## src/rtl/ir_link_arbiter.sv

```systemverilog
// Shares one IR transmitter between two requesters and sequences the half-duplex link.
// Define IR_ARB_FIXED_PRIO_EN for fixed priority (req0 wins ties); default is round-robin.
module ir_link_arbiter #(
  parameter int GUARD_CYCLES  = 16,
  parameter int START_TIMEOUT = 8
) (
  input  logic        clock_i,
  input  logic        reset_i,
  input  logic        req0_i,
  input  logic        req1_i,
  input  logic [31:0] data0_i,
  input  logic [31:0] data1_i,
  output logic        done0_o,
  output logic        done1_o,
  output logic        fail0_o,
  output logic        fail1_o,
  input  logic        rx_allow_i,
  output logic        rx_enable_o,
  output logic [31:0] tx_data_o,
  output logic        tx_start_o,
  input  logic        tx_busy_i,
  output logic        busy_o,
  output logic        owner_o
);

  localparam int CNT_MAX = (GUARD_CYCLES > START_TIMEOUT) ? GUARD_CYCLES : START_TIMEOUT;
  localparam int CW      = (CNT_MAX < 1) ? 1 : $clog2(CNT_MAX + 1);
  localparam logic [CW-1:0] TIMEOUT_LAST = CW'(START_TIMEOUT - 1);
  localparam logic [CW-1:0] GUARD_LAST   = CW'((GUARD_CYCLES > 0) ? GUARD_CYCLES - 1 : 0);
  localparam bit HAS_GUARD = (GUARD_CYCLES > 0);

  typedef enum logic [1:0] {
    S_IDLE      = 2'd0,
    S_WAIT_BUSY = 2'd1,
    S_WAIT_DONE = 2'd2,
    S_GUARD     = 2'd3
  } state_t;

  state_t        state_q, state_d;
  logic [CW-1:0] cnt_q, cnt_d;
  logic [31:0]   tx_data_q, tx_data_d;
  logic          owner_q, owner_d;
  logic          tx_start_q, tx_start_d;
  logic          done0_q, done0_d;
  logic          done1_q, done1_d;
  logic          fail0_q, fail0_d;
  logic          fail1_q, fail1_d;
  logic          rx_enable_q, rx_enable_d;
  logic          grant_sel;

  // Winner when at least one request is present; only meaningful in IDLE.
  always_comb begin
`ifdef IR_ARB_FIXED_PRIO_EN
    grant_sel = ~req0_i;
`else
    grant_sel = (req0_i && req1_i) ? ~owner_q : req1_i;
`endif
  end

  always_comb begin
    state_d    = state_q;
    cnt_d      = cnt_q;
    tx_data_d  = tx_data_q;
    owner_d    = owner_q;
    tx_start_d = 1'b0;
    done0_d    = 1'b0;
    done1_d    = 1'b0;
    fail0_d    = 1'b0;
    fail1_d    = 1'b0;

    case (state_q)
      S_IDLE: begin
        if (req0_i || req1_i) begin
          tx_data_d  = grant_sel ? data1_i : data0_i;
          owner_d    = grant_sel;
          tx_start_d = 1'b1;
          cnt_d      = '0;
          state_d    = S_WAIT_BUSY;
        end
      end
      S_WAIT_BUSY: begin
        if (tx_busy_i) begin
          state_d = S_WAIT_DONE;
        end else if (cnt_q == TIMEOUT_LAST) begin
          fail0_d = ~owner_q;
          fail1_d = owner_q;
          state_d = S_IDLE;
        end else begin
          cnt_d = cnt_q + 1'b1;
        end
      end
      S_WAIT_DONE: begin
        if (!tx_busy_i) begin
          done0_d = ~owner_q;
          done1_d = owner_q;
          if (HAS_GUARD) begin
            cnt_d   = GUARD_LAST;
            state_d = S_GUARD;
          end else begin
            state_d = S_IDLE;
          end
        end
      end
      S_GUARD: begin
        if (cnt_q == '0) begin
          state_d = S_IDLE;
        end else begin
          cnt_d = cnt_q - 1'b1;
        end
      end
      default: state_d = S_IDLE;
    endcase

    // Looks at the next state so the receiver is cut off in the same cycle as tx_start.
    rx_enable_d = rx_allow_i && (state_d == S_IDLE);
  end

  always_ff @(posedge clock_i or posedge reset_i) begin
    if (reset_i) begin
      state_q     <= S_IDLE;
      cnt_q       <= '0;
      tx_data_q   <= '0;
      owner_q     <= 1'b1;
      tx_start_q  <= 1'b0;
      done0_q     <= 1'b0;
      done1_q     <= 1'b0;
      fail0_q     <= 1'b0;
      fail1_q     <= 1'b0;
      rx_enable_q <= 1'b0;
    end else begin
      state_q     <= state_d;
      cnt_q       <= cnt_d;
      tx_data_q   <= tx_data_d;
      owner_q     <= owner_d;
      tx_start_q  <= tx_start_d;
      done0_q     <= done0_d;
      done1_q     <= done1_d;
      fail0_q     <= fail0_d;
      fail1_q     <= fail1_d;
      rx_enable_q <= rx_enable_d;
    end
  end

  assign done0_o     = done0_q;
  assign done1_o     = done1_q;
  assign fail0_o     = fail0_q;
  assign fail1_o     = fail1_q;
  assign rx_enable_o = rx_enable_q;
  assign tx_data_o   = tx_data_q;
  assign tx_start_o  = tx_start_q;
  assign busy_o      = (state_q != S_IDLE);
  assign owner_o     = owner_q;

endmodule

```

## config.mk

```make
export PLATFORM = asap7
export DESIGN_NAME = ir_link_arbiter
export DESIGN_NICKNAME = d
export VERILOG_FILES = /design/src/rtl/ir_link_arbiter.sv
export SDC_FILE = /design/constraint.sdc
export NUM_CORES = 1
export LEC_CHECK = 0
export BUFFER_PORTS_ARGS = -buffer_cell BUFx2_ASAP7_75t_R
export CAP_MARGIN = 20
export CORE_MARGIN = 1.2
export CORE_UTILIZATION = 46
export CORNER = BC
export CTS_CLUSTER_SIZE = 14
export DETAILED_ROUTE_END_ITERATION = 10
export HOLD_SLACK_MARGIN = 5.0
export PLACE_DENSITY = 0.9
export SYNTH_ARGS = -nofsm -noshare
export SYNTH_HDL_FRONTEND = slang
export SYNTH_SLANG_ARGS = --single-unit
```

## constraint.sdc

```tcl
# times in ps, capacitances in fF
create_clock -name clock_i -period 190 [get_ports clock_i]
set_input_delay 38 -clock clock_i [delete_from_list [all_inputs] [get_ports clock_i]]
set_output_delay 38 -clock clock_i [all_outputs]
set_load 1 [all_outputs]
```

==> results.toml, run 1 <==
[die]
num_rows = 33
fp.dieW_um = 11.6
io_pins = 110
die-area_um2 = 134
coreArea_um2 = 81.3
die_h_um = 11.6
initial_core_util_pct = 47.7

[grt]
grtUsagem4_pct = 2.54
grt_pass1_wl_mm = 1.37
grt_use_m2_pct = 16.1
busiest_layer = "M2"
use_m3_pct = 15.7
grtUsageTotal_pct = 7.65
grt_pass1_vias = 2992
grt_max_degree = 35
grt-ovfl-total = 0

[clock_tree]
cts_buffer_depth = 2
htreeDepth = 2
root_buffer = "BUFx2"
insertion_delay_ps = 40
postCtsHoldBufs = 0
path_clk_slew_ps = 30
cts_sinks = 46
cts_tree = "built"
tritoncts.num_buffers = 5

[logic_synthesis]
synth_compound_area_share_pct = 24.4
synth_area_um2 = 38.8
syn_avg_cell_area_um2 = 0.132
synth_cells = 295
synth_comb_area_leader = "compound AO/OA/AOI/OAI gates"
yosysUniqueCellTypes = 35
ys_ff_latch = 46
synthArstFlopShare_pct = 100
ys_warn_count = 1
synth-simple-area-share_pct = 14.8
synthXorXnorAreaFrac_pct = 0.413
yosys.area_share.adder_pct = 0.526
synth-seq-area-share_pct = 44.9
synthFlopType = "DFFASRHQNx1"

[worst_setup_path]
ff2ff_setup_slack_ps = -6
path_cells = "BUFx6f > NOR2x2 > FAx1 > INVx1 > AND2x2 > AO21x1 > AO21x1 > AOI22x1"
worst_r2r_path_depth = 8
critPathSlowestCell = "DFFASRHQNx1"
endpoint_kind = "flip-flop"
r2r_end = "cnt_q[2]"
cp_num_buf_inv = 2
r2r-start = "state_q[1]"
critical-path-top-delay-family = "flip-flops"
cp.required_ps = 217
crit_top_cell = "AO21x1"
worstSetupPathType = "flip-flop to flip-flop"
critPathMaxFanout = 5
start_kind = "flip-flop"
crit_arrival_ps = 223
cpPeakStageDelay_ps = 47

[power]
power-per-cell-area_nw_per_um2 = 35700
power_leakage_nw = 27.4
max-vdd-ir-drop_uv = 8830

[timing]
final.setup_skew_ps = 4.22
finalMaxSlewViolations = 0
setup_slack_ps = -5.81
max_freq_ghz = 5.11
relSlewSlack_pct = 75.3
rsz0062_at_grt = "true"
post-route-min-period_ps = 196
holdWs_ps = 9.19
finalSetupViolations = 7
worstMarginPinSlew_ps = 79.1
hold_violations = 0
fin_crit_sh_pct = 103

[run]
cap_violations = 0

[min_path]
hold_path_end = "rx_enable_o"
hp-class = "input pin to flip-flop"
min_from = "rx_allow_i"
hold_depth = 3

[routing]
wirelength_um = 879
vias = 3154
m4WireLength_um = 84
drt_iter0_drc = 96
postRouteAntennaNets = 0
routedWlPerCell_um = 1.68
wl_m2_um = 302
drc = 0
vias_per_cell = 6.02
m3RoutedLength_um = 434
dr.pass1.iters = 4

[placement]
io_buffers = 109
dpl.hpwl_um = 688
place_congestion = 0.610

[finish]
nets = 528
synthToLayoutAreaGrowth_pct = 33.3
diodes = 0
finish.utilization_pct = 63.6
drive_above_1_share_pct = 40.4

[outcome]
violations = "negative setup slack"
outcome = "finished with violations"
[power breakdown]
part | leakage [nW] | switching (W) | internal, W | total (W)
Combinational | 21.2 | 0.000433 | 0.000461 | 0.000894
Sequential | 5.49 | 0.000135 | 0.000599 | 0.000734
Clock | 0.674 | 0.000114 | 0.000107 | 0.000221
[flip-flops by register name, summed over array words and instances (netlist names)]
| register | flops |
|---|---|
| tx_data_o | 32 |
| cnt_q | 5 |
| state_q | 2 |
| done0_o | 1 |
| done1_o | 1 |
| fail0_o | 1 |
| fail1_o | 1 |
| owner_o | 1 |
| rx_enable_o | 1 |
| tx_start_o | 1 |
[worst max-delay path by stage]
| stage | slack [ps] | cells past startpoint | to | from |
|---|---|---|---|---|
| after floorplan | 4 | 7 | cnt_q[4] | state_q[0] |
| after global placement | 6 | 7 | cnt_q[4] | state_q[1] |
| after detailed placement | -0.9 | 8 | cnt_q[2] | state_q[1] |
| after CTS | -3 | 8 | cnt_q[2] | state_q[1] |
| after global routing | -9 | 8 | cnt_q[2] | state_q[1] |
| final | -6 | 8 | cnt_q[2] | state_q[1] |
[synthesized netlist by cell type (2+ instances only)]
master	instances	area, µm²
OR3x1	4	0.350
AO21x1	6	0.525
OAI21x1	2	0.233
BUFx6f	5	0.729
AND3x1	4	0.350
BUFx3	3	0.262
OA211x2	32	3.73
INVx1	81	3.54
AOI21x1	33	3.85
NOR2x1	4	0.350
BUFx2	8	0.583
NAND2x1	35	3.06
OA21x2	4	0.408
OR4x1	4	0.408
DFFASRHQNx1	46	17.4
AND2x2	4	0.350
INVx4	2	0.175
[per-layer routing]
layer	part of all wire, %	vias to the layer above
M6	0	0
M3	49	228
M4	9.6	70
M2	34	1651
M5	6.6	2
M1	-	1203
M7	0	-
[area by class of cell]
type                    instances  area [µm²]
repair buffers                126        9.74
multi-input cells             146        15.7
inverters                      85        3.89
flip-flops and latches         46        17.4
clock buffers                   8       0.889
repair inverters                1      0.0875
well taps                      66        1.92
tie cells                      46        2.01
fillers                       447        29.6
[cell families after synthesis]
kind of cell / after synthesis
AO/OA/AOI/OAI: 82
XOR/XNOR: 1
adder cells (fa/ha/maj): 1
buffers and inverters: 102
flip-flops: 46
other: 1
AND/OR/NAND/NOR: 62
[worst min-delay path, cell delays in order]
cell and delay (ps):
BUFx2 11, INVx1 7, NOR3x1 10
[what timing repair did]
action	4_1_cts	5_1_grt
gates cloned	0	1
endpoints found under the setup margin	9	36
pin swaps	1	8
resized for setup	0	3
setup buffers	1	4
[layout by cell type (no fill, tap or decap), types with 5 or more instances in the layout]
cell type    Yosys  final
BUFx3            3     14
DFFASRHQNx1     46     46
AO21x1           6      5
TIEHIx1          1     46
INVx1           81     81
AOI21x1         33     33
NAND2x1         35     35
BUFx2            8    113
OA211x2         32     32
[stage by stage]
stage	cell area, µm²	power, W	TNS (ps)	instances	worst slack (ps)
after CTS	51.1	0.00183	-4.41	519	-2.57
final	51.7	0.00185	-12.4	524	-5.81
after global placement	50.2	0.00159	0	510	5.86
after global routing	51.7	0.00192	-28.9	524	-9.45
after floorplan	40.8	0.00134	0	340	4.20
after detailed placement	50.2	0.00162	-1.55	510	-0.900
(Power assumes the default switching activity.)
==> run 2: changes to the inputs <==
--- a/config.mk
+++ b/config.mk
@@ -10,3 +10,3 @@
 export CORE_MARGIN = 1.2
-export CORE_UTILIZATION = 46
+export CORE_UTILIZATION = 40
 export CORNER = BC
@@ -15,3 +15,3 @@
 export HOLD_SLACK_MARGIN = 5.0
-export PLACE_DENSITY = 0.9
+export PLACE_DENSITY = 0.82
 export SYNTH_ARGS = -nofsm -noshare
--- a/constraint.sdc
+++ b/constraint.sdc
@@ -4,2 +4,2 @@
 set_output_delay 38 -clock clock_i [all_outputs]
-set_load 1 [all_outputs]
+set_load 5 [all_outputs]
==> run 2 against run 1 <==
Net effect: the flow still finishes with violations (negative setup slack); sequential share of layout area is 0.54 points lower; via count decreased by 2.4%; combinational power rose by 25%; non-clock buffer count grew 5; power up 13%; largest cell class unchanged.
==> results.toml, run 2 (synthesis results as in run 1) <==
[outcome]
outcome = "finished with violations"
violations = "negative setup slack"

[power]
combPwrFrac_pct = 53.8
p_seq_share_pct = 35.3
clkPwrFrac_pct = 10.9
max-vdd-ir-drop_uv = 9080
power-per-cell-area_nw_per_um2 = 39700
switching_share_pct = 43.1
p_int_w = 0.00119
power.switching_w = 0.000899
power_leakage_nw = 28.3

[clock_tree]
cts_sinks = 46
htreeDepth = 2
cts_buffer_depth = 2
insertion_delay_ps = 41
cts_tree = "built"
path_clk_slew_ps = 31
tritoncts.num_buffers = 5
root_buffer = "BUFx2"

[timing]
finalSetupViolations = 4
fin_crit_sh_pct = 105
final.setup_skew_ps = 4.52
post-route-min-period_ps = 199
finalMaxSlewViolations = 0
holdWs_ps = 10.2
worstMarginPinSlew_ps = 72.8
max_freq_ghz = 5.03
relSlewSlack_pct = 77.2
hold_violations = 0
setup_slack_ps = -8.93
rsz0062_at_grt = "true"

[die]
die-area_um2 = 150
io_pins = 110
initial_core_util_pct = 42.0
die_h_um = 12.2
num_rows = 35
fp.dieW_um = 12.2
coreArea_um2 = 92.4

[finish]
synthToLayoutAreaGrowth_pct = 35.5
final_common_cell = "BUFx2"
largest_reg_flops = 32
nets = 533
finish.utilization_pct = 56.9
final_cell_mix = "BUFx2 (114), INVx1 (80), DFFASRHQNx1 (46), TIEHIx1 (46), NAND2x1 (34)"
drive_above_1_share_pct = 41.7
diodes = 0

[worst_setup_path]
cp.required_ps = 217
crit_arrival_ps = 225
endpoint_kind = "flip-flop"
start_kind = "flip-flop"
critPathMaxFanout = 5
worstSetupPathType = "flip-flop to flip-flop"

[routing]
vias = 3078
postRouteAntennaNets = 0
drt_iter0_drc = 83
drc = 0
vias_per_cell = 5.77
routedWlPerCell_um = 1.64
dr.pass1.iters = 2
wirelength_um = 872

[grt]
grtUsageTotal_pct = 6.99
grt_max_degree = 47
grt_pass1_wl_mm = 1.38
grt-ovfl-total = 0
grt_pass1_vias = 3000

[placement]
io_buffers = 109
dpl.hpwl_um = 681
place_congestion = 0.553

[run]
cap_violations = 0

[min_path]
hp-class = "input pin to async pin"
[run 2: cell types whose count changed in the layout (fill, tap and decap cells not counted), sizes merged]
| cell | delta |
|---|---|
| INV | +1 |
| BUF | +4 |
[run 2: power by group through the flow]
stage	clock network (W)	logic [W]	registers [W]
after floorplan	0	0.000804	0.000742
after global placement	0	0.00106	0.000746
after detailed placement	0	0.00108	0.000751
after CTS	0.000232	0.00111	0.000738
after global routing	0.000241	0.00116	0.000749
final	0.000228	0.00112	0.000737
[run 2: worst paths after layout]
path / slack, ps / endpoint / start / depth (start not counted)
worst max-delay path: -9 / cnt_q[2] / state_q[1] / 8
min in group clock_i: 15 / done0_o / tx_busy_i / 3
worst min register to register: 39 / tx_data_o[10] / tx_data_o[10] / 1
worst min-delay path: 10 / fail1_o / reset_i / 3
worst max register to register: -9 / cnt_q[2] / state_q[1] / 8
max in group asynchronous: 141 / owner_o / reset_i / 3
[run 2: through the flow]
step	std cells	TNS [ps]	cell area, µm²	setup WS (ps)	total power (W)
final	533	-16.9	52.6	-8.93	0.00209
after global routing	533	-31.1	52.6	-13.5	0.00216
after CTS	532	-9.20	52.2	-5.61	0.00208
after detailed placement	515	-3.77	50.4	-1.20	0.00183
after global placement	515	0	50.4	3.41	0.00181
after floorplan	340	-34.7	40.8	-1.73	0.00155
[run 2: layout make-up]
class	count	area [µm²]
fill	489	39.8
sequential	46	17.4
multi-input combinational	146	15.8
timing repair buffer	131	10.4
inverter	85	3.91
tap	70	2.04
tie	46	2.01
clock buffer	7	0.831
timing repair inverter	1	0.0875
clock inverter	1	0.0729
[run 2: critical path, cell delays in order, from the launching register on]
cell         delay [ps]
DFFASRHQNx1          48
BUFx6f               18
NOR2x2               10
FAx1                 30
INVx1                17
AND2x2               18
AO21x1               15
AO21x1               16
AOI22x1              11
[run 2: repair_timing]
action | CTS | global route
resized for setup | 6 | 7
hold buffers | 1 | 0
cloned | 1 | 0
setup buffers | 7 | 1
pin swaps | 7 | 8
endpoints found under the hold margin | 1 | 0
endpoints found under the setup margin | 36 | 32
[run 2: routing by layer]
layer	vias up	wire (µm)	track usage, %	part of all wire (%)
M1	1213	-	-	-
M2	1590	293	14.8	34
M3	204	415	13.8	48
M4	71	105	2.87	12
M5	0	57	2.77	6.5
M6	0	0	0	0
M7	-	0	0	0
==> run 3: changes to the inputs <==
SETUP_SLACK_MARGIN = 5.0   (was not set)
==> run 3 against run 2 <==
Net effect: critical path type unchanged; routed wire length fell by 3.1%; clock skew down 1.1 ps; largest cell class unchanged; sequential share of layout area increased by 0.33 points; first-iteration DRC count fell by 13%; power down 1.6%; non-clock buffer count down 3; the flow still finishes with violations (negative setup slack); sequential power about the same; global-route usage down 0.21 points; clock-buffer cell count unchanged; highest routed layer unchanged; flip-flop and latch count is the same.
==> results.toml, run 3 (synthesis results as in run 1) <==
[outcome]
outcome = "finished with violations"
violations = "negative setup slack"

[grt]
grt-ovfl-total = 0
grt_max_degree = 47
grt_pass1_vias = 2958
grtUsageTotal_pct = 6.78
grt_pass1_wl_mm = 1.35

[clock_tree]
cts_tree = "built"
path_clk_slew_ps = 28
postCtsHoldBufs = 0
cts_sinks = 46
tritoncts.num_buffers = 5
htreeDepth = 2
insertion_delay_ps = 40
cts_buffer_depth = 2
root_buffer = "BUFx2"

[timing]
rsz0062_at_grt = "true"
setup_slack_ps = -2.39
fin_crit_sh_pct = 101
max_freq_ghz = 5.20
finalSetupViolations = 2
worstMarginPinSlew_ps = 113
setup-tns-final_ps = -2.49
holdWs_ps = 9.57
post-route-min-period_ps = 192
hold_violations = 0
relSlewSlack_pct = 64.6
finalMaxSlewViolations = 0
final.setup_skew_ps = 3.47

[finish]
drive_above_1_share_pct = 41.0
fin_cells = 529
final-seq-area_um2 = 17.4
final_cell_mix = "BUFx2 (113), INVx1 (80), DFFASRHQNx1 (46), TIEHIx1 (46), NAND2x1 (35)"
synthToLayoutAreaGrowth_pct = 34.2
n_fill_cell = 510
multiInputGateArea_um2 = 15.8
design_area_um2 = 52.1
diodes = 0
final_common_cell = "BUFx2"
largest_reg_flops = 32
nets = 530

[min_path]
hp-class = "input pin to flip-flop"
min_from = "rx_allow_i"

[routing]
drt_iter0_drc = 72
dr.pass1.iters = 4
routedWlPerCell_um = 1.60
vias = 3046
vias_per_cell = 5.76
wirelength_um = 845
drc = 0
postRouteAntennaNets = 0

[die]
initial_core_util_pct = 42.0
die_h_um = 12.2
fp.dieW_um = 12.2
coreArea_um2 = 92.4
num_rows = 35
io_pins = 110
die-area_um2 = 150

[worst_setup_path]
cp.required_ps = 217
start_kind = "flip-flop"
endpoint_kind = "flip-flop"
startpoint = "state_q[1]"
worstSetupPathType = "flip-flop to flip-flop"
r2r-start = "state_q[1]"
crit_arrival_ps = 220
critPathMaxFanout = 6

[placement]
placed_area_um2 = 50.3
post-place-cells = 513
place_congestion = 0.529
dpl.hpwl_um = 657
io_buffers = 109

[power]
power_leakage_nw = 27.8
power-per-cell-area_nw_per_um2 = 39500
max-vdd-ir-drop_uv = 9070

[run]
cap_violations = 0
run 3: layout make-up:
cell class,count,share of cell area (%)
clock buffers,7,1.60
repair buffers,128,19.2
repair inverters,1,0.168
flip-flops and latches,46,33.5
well taps,70,3.92
tie cells,46,3.86
inverters,85,7.53
multi-input cells,146,30.3
run 3: path summary, 6_finish.rpt:
check,end,slack (ps),cells after the start
min reg2reg,tx_data_o[11],39,1
max in group asynchronous,owner_o,122,3
max,cnt_q[4],-2,7
min,rx_enable_o,10,3
min in group asynchronous,tx_data_o[17],24,3
max reg2reg,cnt_q[4],-2,7
run 3: what timing repair did:
action	in CTS	in global routing
endpoints found under the setup margin	14	40
gates cloned	0	1
setup buffers	6	2
pin swaps	4	5
gates resized for setup	3	2
run 3: critical path: stages (launching register included):
cell,delay (ps)
DFFASRHQNx1,47
BUFx6f,19
NOR2x2,10
FAx1,22
OR4x1,30
OA21x2,14
XNOR2x2,20
AO32x1,17
run 3: metrics by stage:
stage	worst slack, ps	total power, W	util, %
after detailed placement	2.11	0.00182	54.4
after floorplan	4.20	0.00155	-
after global routing	-5.82	0.00213	56.4
after CTS	-1.43	0.00206	56.0
after global placement	5.99	0.00181	54.4
final	-2.39	0.00206	56.4
run 3: metal layers:
layer / global-route usage [%] / vias to the layer above / wire [µm]
M7: 0 / - / 0
M6: 0 / 0 / 0
M5: 2.50 / 0 / 52
M4: 2.77 / 62 / 93
M3: 13.6 / 214 / 404
M2: 14.4 / 1564 / 294
M1: - / 1206 / -
run 3: report_power, final:
part | total (W) | internal (W) | switching [W]
clock | 0.000219 | 0.000107 | 0.000111
sequential | 0.000736 | 0.000599 | 0.000137
combinational | 0.00110 | 0.000469 | 0.000632
